`config.mk`:
```
export PLATFORM = ihp-sg13g2
export DESIGN_NAME = memory_stage
export DESIGN_NICKNAME = d
export VERILOG_FILES = /design/src/rtl/memory_stage.sv
export SDC_FILE = /design/constraint.sdc
export NUM_CORES = 1
export LEC_CHECK = 0
export BUFFER_PORTS_ARGS = -buffer_cell sg13g2_buf_1
export CORE_MARGIN = 25
export CORE_UTILIZATION = 55
export DETAILED_ROUTE_END_ITERATION = 8
export GPL_ROUTABILITY_DRIVEN = 0
export PLACE_DENSITY_LB_ADDON = 0.15
export SLEW_MARGIN = 20
export SYNTH_ARGS = -nofsm -noshare
export SYNTH_HDL_FRONTEND = slang
export SYNTH_SLANG_ARGS = --single-unit
export TNS_END_PERCENT = 50
```
`constraint.sdc`:
```
create_clock -name CLK -period 5.25 [get_ports CLK]
set_input_delay 1.3125 -clock CLK [delete_from_list [all_inputs] [get_ports CLK]]
set_output_delay 1.3125 -clock CLK [all_outputs]
set_load 0.01 [all_outputs]
```
`src/rtl/memory_stage.sv`:
```
// rtl/memory_stage.sv - Pipeline MEM stage: data-memory access, stack pointer and CALL/RET/RTI sequencing.
module memory_stage #(
   parameter int                ADDR_W  = 16,
   parameter logic [ADDR_W-1:0] SP_INIT = 16'hFFFF
) (
   input  logic              CLK,
   input  logic              Reset,
   input  logic [105:0]      In,
   output logic [ADDR_W-1:0] mem_addr,
   output logic [15:0]       mem_wdata,
   output logic              mem_we,
   input  logic [15:0]       mem_rdata,
   output logic              stall,
   output logic              pc_load,
   output logic [31:0]       pc_value,
   output logic              flags_load,
   output logic [2:0]        flags_value,
   output logic              wb_en,
   output logic [2:0]        wb_addr,
   output logic [15:0]       wb_data,
   output logic [15:0]       out_port,
   output logic [19:0]       Fwd_mem
);

   typedef enum logic [2:0] {IDLE, CALL2, RET2, RTI2, RTI3} state_t;

   state_t            state;
   logic [ADDR_W-1:0] sp;
   logic [15:0]       holdWord;

   logic [15:0] inPort, rsrcVal, aluRes;
   logic [31:0] nextPc;
   logic [2:0]  rdstAddr;
   logic        isPush, isPop, isRet, isRti, isIn, isOut, isCall, isRead, isWrite, isBubble;
   logic        unusedBits;

   assign inPort   = In[98:83];
   assign nextPc   = In[82:51];
   assign rsrcVal  = In[50:35];
   assign aluRes   = In[34:19];
   assign rdstAddr = In[15:13];
   assign isPush   = In[11];
   assign isPop    = In[10];
   assign isRet    = In[9];
   assign isRti    = In[8];
   assign isRead   = In[7] | In[2];
   assign isIn     = In[6];
   assign isOut    = In[5];
   assign isCall   = In[3];
   assign isWrite  = In[1];
   assign isBubble = ~|In[11:0];
   assign unusedBits = ^{In[105:99], In[18:16], In[12], In[4]};

   logic [ADDR_W-1:0] spP1, spP2, spP3, spM1, spM2;
   assign spP1 = sp + ADDR_W'(1);
   assign spP2 = sp + ADDR_W'(2);
   assign spP3 = sp + ADDR_W'(3);
   assign spM1 = sp - ADDR_W'(1);
   assign spM2 = sp - ADDR_W'(2);

   logic [ADDR_W-1:0] addrC;
   logic [15:0]       wdataC;
   logic              weC, stallC;

   // Stack ops outrank plain memory ops; reads are placed before writes so a read cycle never writes.
   always_comb begin
      addrC  = aluRes[ADDR_W-1:0];
      wdataC = rsrcVal;
      weC    = 1'b0;
      stallC = 1'b0;
      case (state)
         IDLE: begin
            if (isRti || isRet) begin
               addrC  = spP1;
               stallC = 1'b1;
            end else if (isCall) begin
               addrC  = sp;
               wdataC = nextPc[31:16];
               weC    = 1'b1;
               stallC = 1'b1;
            end else if (isPush) begin
               addrC = sp;
               weC   = 1'b1;
            end else if (isPop) begin
               addrC = spP1;
            end else if (isWrite && !isRead) begin
               weC = 1'b1;
            end
         end
         CALL2: begin
            addrC  = spM1;
            wdataC = holdWord;
            weC    = 1'b1;
         end
         RET2: addrC = spP2;
         RTI2: begin
            addrC  = spP2;
            stallC = 1'b1;
         end
         RTI3: addrC = spP3;
         default: ;
      endcase
   end

   // Reset must silence the write strobe and freeze request before the flops settle.
   assign mem_addr  = addrC;
   assign mem_wdata = wdataC;
   assign mem_we    = weC & ~Reset;
   assign stall     = stallC & ~Reset;
   assign Fwd_mem   = {wb_en, wb_addr, wb_data};

   always_ff @(posedge CLK or posedge Reset) begin
      if (Reset) begin
         state       <= IDLE;
         sp          <= SP_INIT;
         holdWord    <= '0;
         wb_en       <= 1'b0;
         wb_addr     <= '0;
         wb_data     <= '0;
         out_port    <= '0;
         pc_load     <= 1'b0;
         pc_value    <= '0;
         flags_load  <= 1'b0;
         flags_value <= '0;
      end else begin
         pc_load    <= 1'b0;
         flags_load <= 1'b0;
         case (state)
            IDLE: begin
               if (isRti) begin
                  flags_value <= mem_rdata[2:0];
                  wb_en       <= 1'b0;
                  state       <= RTI2;
               end else if (isRet) begin
                  holdWord <= mem_rdata;
                  wb_en    <= 1'b0;
                  state    <= RET2;
               end else if (isCall) begin
                  holdWord <= nextPc[15:0];
                  wb_en    <= 1'b0;
                  state    <= CALL2;
               end else if (isBubble) begin
                  wb_en <= 1'b0;
               end else begin
                  wb_en   <= In[0];
                  wb_addr <= rdstAddr;
                  if (isPush) begin
                     sp      <= spM1;
                     wb_data <= aluRes;
                  end else if (isPop) begin
                     sp      <= spP1;
                     wb_data <= mem_rdata;
                  end else if (isRead) begin
                     wb_data <= mem_rdata;
                  end else if (isWrite) begin
                     wb_data <= aluRes;
                  end else if (isIn) begin
                     wb_data <= inPort;
                  end else if (isOut) begin
                     out_port <= rsrcVal;
                     wb_en    <= 1'b0;
                  end else begin
                     wb_data <= aluRes;
                  end
               end
            end
            CALL2: begin
               sp    <= spM2;
               wb_en <= 1'b0;
               state <= IDLE;
            end
            RET2: begin
               pc_value <= {mem_rdata, holdWord};
               pc_load  <= 1'b1;
               sp       <= spP2;
               wb_en    <= 1'b0;
               state    <= IDLE;
            end
            RTI2: begin
               holdWord <= mem_rdata;
               wb_en    <= 1'b0;
               state    <= RTI3;
            end
            RTI3: begin
               pc_value   <= {mem_rdata, holdWord};
               pc_load    <= 1'b1;
               flags_load <= 1'b1;
               sp         <= spP3;
               wb_en      <= 1'b0;
               state      <= IDLE;
            end
            default: state <= IDLE;
         endcase
      end
   end

endmodule

```
==> run summary, run 1 <==
H-Tree Depth = 4
Post-Synthesis Cell Area = 14600 µm²
Area share of the largest cell type after synthesis = 0.363
Finished Cell Area = 16800 µm²
Failing checks = max-fanout violations
Pre-antenna DRT Iters = 5
Die height = 213 µm
TritonCTS clock tree = done
Crit path kind = in2out
Largest area contributor in the netlist = dfrbpq_1
Post-CTS sizing = 0
Wire per inst = 37.7 µm
Fill cells = 1356
Clock Tree Root = buf_8
PD cells = 275 nW/µm²
Pins over their fanout limit = 1
Lkg Pwr = 642 nW
Main area contributors after synthesis = dfrbpq_1 36%, mux2_1 12%, o21ai_1 5.4%
Worst-Margin Slew = 0.967 ns
Initial core utilization = 0.567
Vias in the first global route = 8555
Die area = 45300 µm²
Core ar. = 25800 µm²
Peak supply drop = 3.18 mV
Nature of the critical path endpoint = output pin
Tap cells = 0
Distinct cells, synth = 35
Placed cell area = 16000 µm²
Antenna Cells = 0
Largest net degree at the start of global routing = 17
Hold path endpoint = wb_data[10]$_DFFE_PP0P_
Cells after DPL = 1218
Final Non-Filler Cells = 1239
Final Hold Fails = 0
Tcrit/Tclk final = 0.860
Unrepaired setup endpoints after global routing = no
Launch point of the worst reg-to-reg path = state[0]$_DFFE_PP0P_
Num CTS Buffers = 17
First DRT Iteration DRCs = 933
Setup TNS = 0 ns
Final setup fails = 0
Hold_sp = wb_data[10]$_DFFE_PP0P_
#FFs+latches synth = 108
Vias per cell = 7.22
CTS sink count = 108
Later-pin clock latency in the skew report = 0.31 ns
Status = complete, but fails checks
Core Util, Final = 0.653
Cts hold-fix bufs = 0
Mapped Cells = 989
Share of layout cells above drive strength 1 = 0.0210
Most used DFF post-synth = dfrbpq_1
Setup Buffers After CTS = 0
Hold Path Cell Cnt = 2
MaxCap Viol Count = 0
Routed wire length = 46.8 mm
# DRC = 0
First-pass GRT wire length = 67.2 mm
Port Buf Inserts = 239
Clk slew on worst S/H paths = 0.03 ns
Crit start category = input pin
Avg Cell Area, Syn = 14.8 µm²
Worst hold path class = reg2reg
Synth warn = 1
Die width = 213 µm
Worst Path Required = 3.94 ns
Internal reg-to-reg setup slack = 2.90 ns
Initial antenna violation count = 0
R2r endpoint = out_port[15]$_DFFE_PP0P_
Reg2reg path depth = 6
Total GRT Usage = 0.133
Final antenna-violating net count = 0
Final min period = 4.52 ns
Crit-path max FO = 8
Sequential fraction of the synthesis area = 0.363
Gr ovfl total = 0
Total design power = 4.63 mW
Fmax = 221 MHz
Via count = 8947
Slew headroom = 0.615
Post-Synthesis Net Count = 1113
IO Pins = 251
Area growth syn-to-layout = 15.2%
Fin nets = 1361
Pins Over Slew Limit = 0
Longest Clk Path Bufs = 2
FP Rows = 42
Post-DP HPWL = 38.2 mm
Skew final = 0.0248 ns
Critical path arrival = 3.20 ns
through the flow:
step / setup WS, ns / hold slack [ns]
3_3_place_gp: 0.771 / 0.282
6_report: 0.735 / 0.294
5_1_grt: 0.635 / 0.316
3_5_place_dp: 0.791 / 0.289
2_1_floorplan: 0.694 / 0.295
4_1_cts: 0.783 / 0.297
synth_stat cells (25+ instances only):
cell      count
nand2_1     103
nand3_1      52
a221oi_1     44
mux2_1       96
nor2_1       48
nand4_1      31
a22oi_1      41
nor3_1       25
dfrbpq_1    108
a21oi_1      45
buf_2        31
nor2b_1      29
o21ai_1      87
buf_1        86
cells by family (layout without fill, tap and decap cells):
group | after synthesis | count (layout) | share of synthesized area
xor gates and xnor gates | 21 | 21 | 0.0209
and+or+nand+nor | 384 | 384 | 0.239
muxes | 97 | 97 | 0.122
AOI/OAI and AO/OA | 234 | 234 | 0.171
buffers and inverters | 145 | 395 | 0.0842
DFF | 108 | 108 | 0.363
flip-flops by register name, summed over array words and instances, names as in the netlist:
register,cells
flags_load,1
sp,16
pc_value,32
wb_addr,3
state,3
wb_en,1
holdWord,16
out_port,16
flags_value,3
pc_load,1
wb_data,16
how the worst max path moves through the flow:
stage | start | end | slack, ns | depth (start not counted)
2_1_floorplan | Reset | stall | 0.69 | 3
3_3_place_gp | In[11] | mem_addr[15] | 0.77 | 10
3_5_place_dp | In[11] | mem_addr[15] | 0.79 | 10
4_1_cts | In[11] | mem_addr[15] | 0.78 | 10
5_1_grt | In[11] | mem_addr[15] | 0.63 | 10
6_report | In[11] | mem_addr[14] | 0.73 | 10
layout make-up:
type / instances / area, µm² / area share
inverters: 19 / 103 / 0.00615
clock buffers: 17 / 749 / 0.0446
flip-flops and latches: 108 / 5290 / 0.315
clock inverters: 4 / 21.8 / 0.00129
multi-input cells: 736 / 8070 / 0.480
repair buffers: 355 / 2580 / 0.153
critical path, cell delays in order:
cell     delay (ns)
buf_1          0.16
buf_1          0.21
nor2_1         0.18
nor3_1         0.68
buf_1          0.25
nor2_1         0.05
nand4_1        0.06
o21ai_1        0.07
o21ai_1        0.08
buf_1          0.14
metal layers:
| layer | up-vias | routed length [µm] | global-route usage |
|---|---|---|---|
| Metal1 | 4151 | - | - |
| Metal2 | 4224 | 20900 | 0.318 |
| Metal3 | 546 | 21700 | 0.214 |
| Metal4 | 26 | 3990 | 0.0111 |
| Metal5 | - | 160 | 0 |
where the power goes:
| group | switching, mW | total, mW | internal [mW] |
|---|---|---|---|
| Combinational | 1.31 | 2.13 | 0.820 |
| Clock | 0.249 | 0.709 | 0.459 |
| Sequential | 0.189 | 1.79 | 1.60 |
placed cells by master, fill, tap and decap left out:
cell	n
mux4_1	1
a22oi_1	41
nor3_2	4
nand4_1	31
a221oi_1	44
and2_1	19
and4_1	6
dfrbpq_1	108
nand3b_1	3
xnor2_1	19
nor3_1	25
a21o_1	17
nand2_1	103
buf_8	1
buf_1	355
xor2_1	2
or4_1	4
nor4_2	3
or2_1	13
o21ai_1	87
nor2b_1	29
buf_16	16
nor2_2	1
nor2_1	48
nand3_1	52
or3_1	8
nand2_2	1
a21oi_1	45
mux2_1	96
nand2b_1	9
and3_1	8
nor4_1	17
inv_1	23
Power figures use the tool's default switching activity.
==> inputs of run 2 (changes only) <==
--- a/config.mk
+++ b/config.mk
@@ -5,9 +5,10 @@
 export SDC_FILE = /design/constraint.sdc
 export NUM_CORES = 1
 export LEC_CHECK = 0
+export ABC_AREA = 1
 export BUFFER_PORTS_ARGS = -buffer_cell sg13g2_buf_1
 export CORE_MARGIN = 25
-export CORE_UTILIZATION = 55
+export CORE_UTILIZATION = 54
 export DETAILED_ROUTE_END_ITERATION = 8
 export GPL_ROUTABILITY_DRIVEN = 0
 export PLACE_DENSITY_LB_ADDON = 0.15
==> run 2 against run 1 <==
- the run still ends with max-fanout violations unresolved
- sequential share of layout area increased by 2.4 points
- power decreased by 5.9%
- hold slack got worse by 0.0066 ns
- flip-flop and latch count unchanged
- wire length decreased by 19%
- first-iteration DRC count decreased by 35%
- core utilization decreased by 1.3 points
- critical endpoint is now mem_addr[11]
- largest cell class unchanged
- highest routed layer unchanged
==> run summary, run 2 <==
Post-synthesis compound-gate area fraction = 0.141
Total GRT Usage = 0.115
First DRT Iteration DRCs = 607
First-pass GRT wire length = 55.2 mm
Fin nets = 1365
Pre-antenna DRT Iters = 4
CTS sink count = 108
Register with the most flip-flops = pc_value
Worst hold path class = reg2reg
H-Tree Depth = 4
Largest area contributor in the netlist = dfrbpq_1
Main combinational cell family by area after synthesis = simple AND/OR/NAND/NOR gates
Status = complete, but fails checks
Wire per inst = 30.5 µm
Port Buf Inserts = 239
PD cells = 279 nW/µm²
Tap cells = 0
Slew headroom = 0.758
Distinct cells, synth = 30
Initial antenna violation count = 0
Clock Tree Root = buf_8
Post-Synthesis Cell Area = 13500 µm²
Synth warn = 1
Metal3 Use GR = 0.181
Share of layout cells above drive strength 1 = 0.0491
Most used DFF post-synth = dfrbpq_1
Vias in the first global route = 7494
Later-pin clock latency in the skew report = 0.30 ns
GR peak layer = Metal2
Final min period = 4.11 ns
Grt Metal2 use = 0.288
Post-synthesis xor/xnor area fraction = 0.0151
Post-CTS sizing = 0
Area share of the largest cell type after synthesis = 0.393
Critical path arrival = 2.79 ns
Setup Buffers After CTS = 0
Final antenna-violating net count = 0
Cts hold-fix bufs = 0
Pins Over Slew Limit = 0
Final setup fails = 0
Num CTS Buffers = 17
Reg area = 5290 µm²
Fill cells = 1332
Sequential fraction of the synthesis area = 0.393
Lkg Pwr = 624 nW
# DRC = 0
Largest net degree at the start of global routing = 17
Routed wire length = 37.9 mm
TritonCTS clock tree = done
Post-synth top cells = 181 x nand2_1, 108 x dfrbpq_1, 98 x nor2_1, 81 x a21oi_1, 80 x o21ai_1
Area growth syn-to-layout = 16.1%
Crit start category = input pin
Core ar. = 24400 µm²
Tcrit/Tclk final = 0.782
Die area = 43200 µm²
Gr ovfl total = 0
Pins over their fanout limit = 1
Setup TNS = 0 ns
Vias per cell = 6.22
Antenna Cells = 0
Unrepaired setup endpoints after global routing = no
Most frequent cells in the layout = 312 x buf_1, 181 x nand2_1, 108 x dfrbpq_1
Final Hold Fails = 0
Most common cell after layout, fill and taps aside = buf_1
Worst Path Required = 3.94 ns
Initial core utilization = 0.552
Crit-path max FO = 8
Grt Metal4 use = 0.00330
Top-count cell post-synth = nand2_1
#FFs+latches synth = 108
Mux contribution to synthesized area = 0.0741
Main area contributors after synthesis = dfrbpq_1 39%, nand2_1 9.8%, mux2_1 7.4%
Failing checks = max-fanout violations
IO Pins = 251
Nature of the critical path endpoint = output pin
MaxCap Viol Count = 0
Fmax = 243 MHz
Peak supply drop = 4.34 mV
WHS = 0.288 ns
Die width = 208 µm
FP Rows = 41
Crit path kind = in2out
Post-DP HPWL = 31.6 mm
Max reg flops = 32
Via count = 7731
Worst-Margin Slew = 0.608 ns
Die height = 208 µm
Area share of and/or/nand/nor cells after synthesis = 0.276
Post-Synthesis Net Count = 1112
Clk slew on worst S/H paths = 0.03 ns
Avg Cell Area, Syn = 13.6 µm²
Longest Clk Path Bufs = 2
Area occupied by multi-input gates = 6810 µm²
Mapped Cells = 988
Skew final = 0.00961 ns
==> run 2: cell count changes in the layout (fill, tap and decap cells not counted), moves of 17 or more <==
cell	change
nand2_1	+78
inv_1	+56
nor2_1	+50
buf_1	-43
mux2_1	-41
a21oi_1	+36
a221oi_1	-28
a22oi_1	-28
nor2b_1	-20
nand4_1	-19
nand2b_1	+17
==> run 2: logic make-up after synthesis <==
kind of cell	Yosys count
simple gates	453
compound gates	195
buf+inv	163
flops	108
mux	55
xor+xnor	14
==> run 2: critical path, cell delays in order <==
cell and delay [ns]:
buf_1 0.07, inv_1 0.05, nand2_1 0.08, inv_1 0.07
nand2_1 0.06, buf_1 0.18, nor2_1 0.09, a21oi_1 0.21
inv_4 0.09, buf_1 0.17, nand3_1 0.09, nand4_1 0.19
buf_1 0.15
==> run 2: area by class of cell <==
class | instances | share of cell area
clock buffer | 17 | 0.0480
clock inverter | 4 | 0.00139
inverter | 85 | 0.0310
multi-input combinational | 717 | 0.436
sequential | 108 | 0.339
timing repair buffer | 312 | 0.145
==> run 2: final timing paths <==
| path | start | slack (ns) | depth (start not counted) | endpoint |
|---|---|---|---|---|
| setup / recovery | In[9] | 1.14 | 13 | mem_addr[11] |
| hold / removal | pc_value[0]$_DFFE_PP0P_ | 0.29 | 2 | pc_value[0]$_DFFE_PP0P_ |
| setup reg to reg | state[1]$_DFFE_PP0P_ | 3.21 | 12 | sp[1]$_DFFE_PP1P_ |
| hold reg to reg | pc_value[0]$_DFFE_PP0P_ | 0.29 | 2 | pc_value[0]$_DFFE_PP0P_ |
| max in group asynchronous | Reset | 2.96 | 6 | out_port[11]$_DFFE_PP0P_ |
| min in group asynchronous | Reset | 1.34 | 2 | wb_en$_DFFE_PP0P_ |
==> run 2: where the power goes <==
group          switching, mW  internal (mW)
clock                  0.242          0.459
sequential             0.182           1.59
combinational           1.17          0.705
==> run 2: per-stage QoR <==
stage	std cells	power [mW]	cell area, µm²	util	setup WS, ns
finish	1243	4.36	15600	0.640	1.14
global route	1243	4.62	15600	0.640	1.05
CTS	1243	4.35	15600	0.640	1.19
detailed placement	1222	3.64	14900	0.609	1.21
global placement	1222	3.61	14900	0.609	1.24
floorplan	988	3.09	13500	-	1.83
==> run 2: layer usage <==
layer	vias to the layer above	routed length [µm]	part of all wire
Metal5	-	28	0.00074
Metal3	295	17100	0.45
Metal2	3569	18800	0.50
Metal4	2	1960	0.052
Metal1	3865	-	-
==> inputs of run 3 (changes only) <==
==> constraint.sdc (replaced) <==
create_clock -name CLK -period 4 [get_ports CLK]
set_input_delay 1 -clock CLK [delete_from_list [all_inputs] [get_ports CLK]]
set_output_delay 1 -clock CLK [all_outputs]
set_load 0.01 [all_outputs]
==> run 3 against run 2 <==
- the flow still finishes with violations (max-fanout violations)
- count of clock-buffer cells in the layout unchanged
- non-clock buffer count unchanged
- global-route usage about the same
- final cell count stayed put
- register-to-register slack lost 1.3 ns
- cell area is essentially flat
- critical path depth is 2 lower
- sequential share of layout area about the same
- combinational power increased by 31%
- power up 31%
- first-iteration DRC count grew 2.0%
- critical path type unchanged
- critical endpoint is now mem_addr[8]
- highest routed layer unchanged
==> run summary, run 3 (synthesized netlist as in run 2, its figures left out) <==
Num CTS Buffers = 17
Pre-antenna DRT Iters = 5
Unrepaired setup endpoints after global routing = no
FP Rows = 41
Gr ovfl total = 0
Die area = 43200 µm²
Failing checks = max-fanout violations
Total design power = 5.72 mW
Reg2reg path depth = 7
Most frequent cells in the layout = 311 x buf_1, 181 x nand2_1, 108 x dfrbpq_1
Post-CTS sizing = 0
Final min period = 3.51 ns
Setup TNS = 0 ns
Fmax = 285 MHz
Final Non-Filler Cells = 1243
Core ar. = 24400 µm²
Fin nets = 1365
Launch point of the worst reg-to-reg path = state[0]$_DFFE_PP0P_
Worst hold path class = reg2reg
Later-pin clock latency in the skew report = 0.30 ns
Routed wire length = 38.2 mm
Pins Over Slew Limit = 0
Nature of the critical path endpoint = output pin
Die height = 208 µm
Crit path kind = in2out
Clk slew on worst S/H paths = 0.03 ns
Hold Path Cell Cnt = 2
Final antenna-violating net count = 0
Initial core utilization = 0.552
First DRT Iteration DRCs = 619
Status = complete, but fails checks
Hold path endpoint = pc_value[17]$_DFFE_PP0P_
Pins over their fanout limit = 1
Final Hold Fails = 0
Post-DP HPWL = 31.5 mm
Peak supply drop = 5.36 mV
Worst-Margin Slew = 0.592 ns
Register with the most flip-flops = pc_value
Share of layout cells above drive strength 1 = 0.0499
Longest Clk Path Bufs = 2
Tap cells = 0
Lkg Pwr = 620 nW
Clock Tree Root = buf_8
# DRC = 0
R2r endpoint = pc_value[16]$_DFFE_PP0P_
Area growth syn-to-layout = 16.1%
Die width = 208 µm
Max reg flops = 32
Hold_sp = pc_value[17]$_DFFE_PP0P_
MaxCap Viol Count = 0
Most common cell after layout, fill and taps aside = buf_1
Crit-path max FO = 8
Largest net degree at the start of global routing = 17
Port Buf Inserts = 239
Initial antenna violation count = 0
Tcrit/Tclk final = 0.877
First-pass GRT wire length = 55.2 mm
Internal reg-to-reg setup slack = 1.94 ns
TritonCTS clock tree = done
Total GRT Usage = 0.115
Cts hold-fix bufs = 0
Critical path arrival = 2.51 ns
Worst Path Required = 3.00 ns
Skew final = 0.00463 ns
Vias in the first global route = 7456
PD cells = 366 nW/µm²
H-Tree Depth = 4
IO Pins = 251
Final setup fails = 0
Vias per cell = 6.30
Core Util, Final = 0.640
Crit start category = input pin
Wire per inst = 30.7 µm
CTS sink count = 108
Cells after DPL = 1222
Slew headroom = 0.764
Via count = 7835
Antenna Cells = 0
Setup Buffers After CTS = 0
## run 3: cell count changes in the layout (fill, tap and decap cells not counted)
cell   previous run  this run
buf_1           312       311
buf_2             0         1
## run 3: layout make-up
class | count | area (µm²)
inverter | 85 | 484
sequential | 108 | 5290
clock inverter | 4 | 21.8
clock buffer | 17 | 749
timing repair buffer | 312 | 2270
fill | 1349 | 8770
multi-input combinational | 717 | 6810
## run 3: stage by stage
| step | setup WS (ns) | hold WS, ns | instance area (µm²) |
|---|---|---|---|
| 3_5_place_dp | 0.523 | 0.283 | 14900 |
| 6_report | 0.490 | 0.290 | 15600 |
| 3_3_place_gp | 0.545 | 0.276 | 14900 |
| 4_1_cts | 0.493 | 0.292 | 15600 |
| 2_1_floorplan | 0.937 | 0.288 | 13500 |
| 5_1_grt | 0.310 | 0.306 | 15600 |
## run 3: layer usage
| metal | up-vias | global-route usage | wire, µm |
|---|---|---|---|
| Metal4 | 6 | 0.00113 | 1920 |
| Metal2 | 3637 | 0.291 | 19100 |
| Metal3 | 323 | 0.180 | 17100 |
| Metal5 | - | 0 | 72 |
| Metal1 | 3869 | - | - |
## run 3: where the power goes
group	internal, mW	total (mW)	switching (mW)
sequential	2.09	2.34	0.245
combinational	0.925	2.46	1.54
clock	0.602	0.920	0.317
total	3.62	5.72	2.10
## run 3: how the worst max path moves through the flow
stage | from | end | slack [ns] | depth (start not counted)
2_1_floorplan | Reset | flags_load$_DFF_PP0_ | 0.94 | 1
3_3_place_gp | In[8] | mem_addr[8] | 0.54 | 11
3_5_place_dp | In[8] | mem_addr[8] | 0.52 | 11
4_1_cts | In[8] | mem_addr[8] | 0.49 | 11
5_1_grt | In[9] | mem_addr[8] | 0.31 | 11
6_report | In[8] | mem_addr[8] | 0.49 | 11
## run 3: worst max-delay path, stage by stage
cell	delay, ns
buf_1	0.06
inv_1	0.05
nand2_1	0.11
nor2_1	0.11
nand2_1	0.09
o21ai_1	0.48
inv_1	0.23
nor2_1	0.15
nor4_1	0.09
nand3_1	0.05
buf_1	0.10
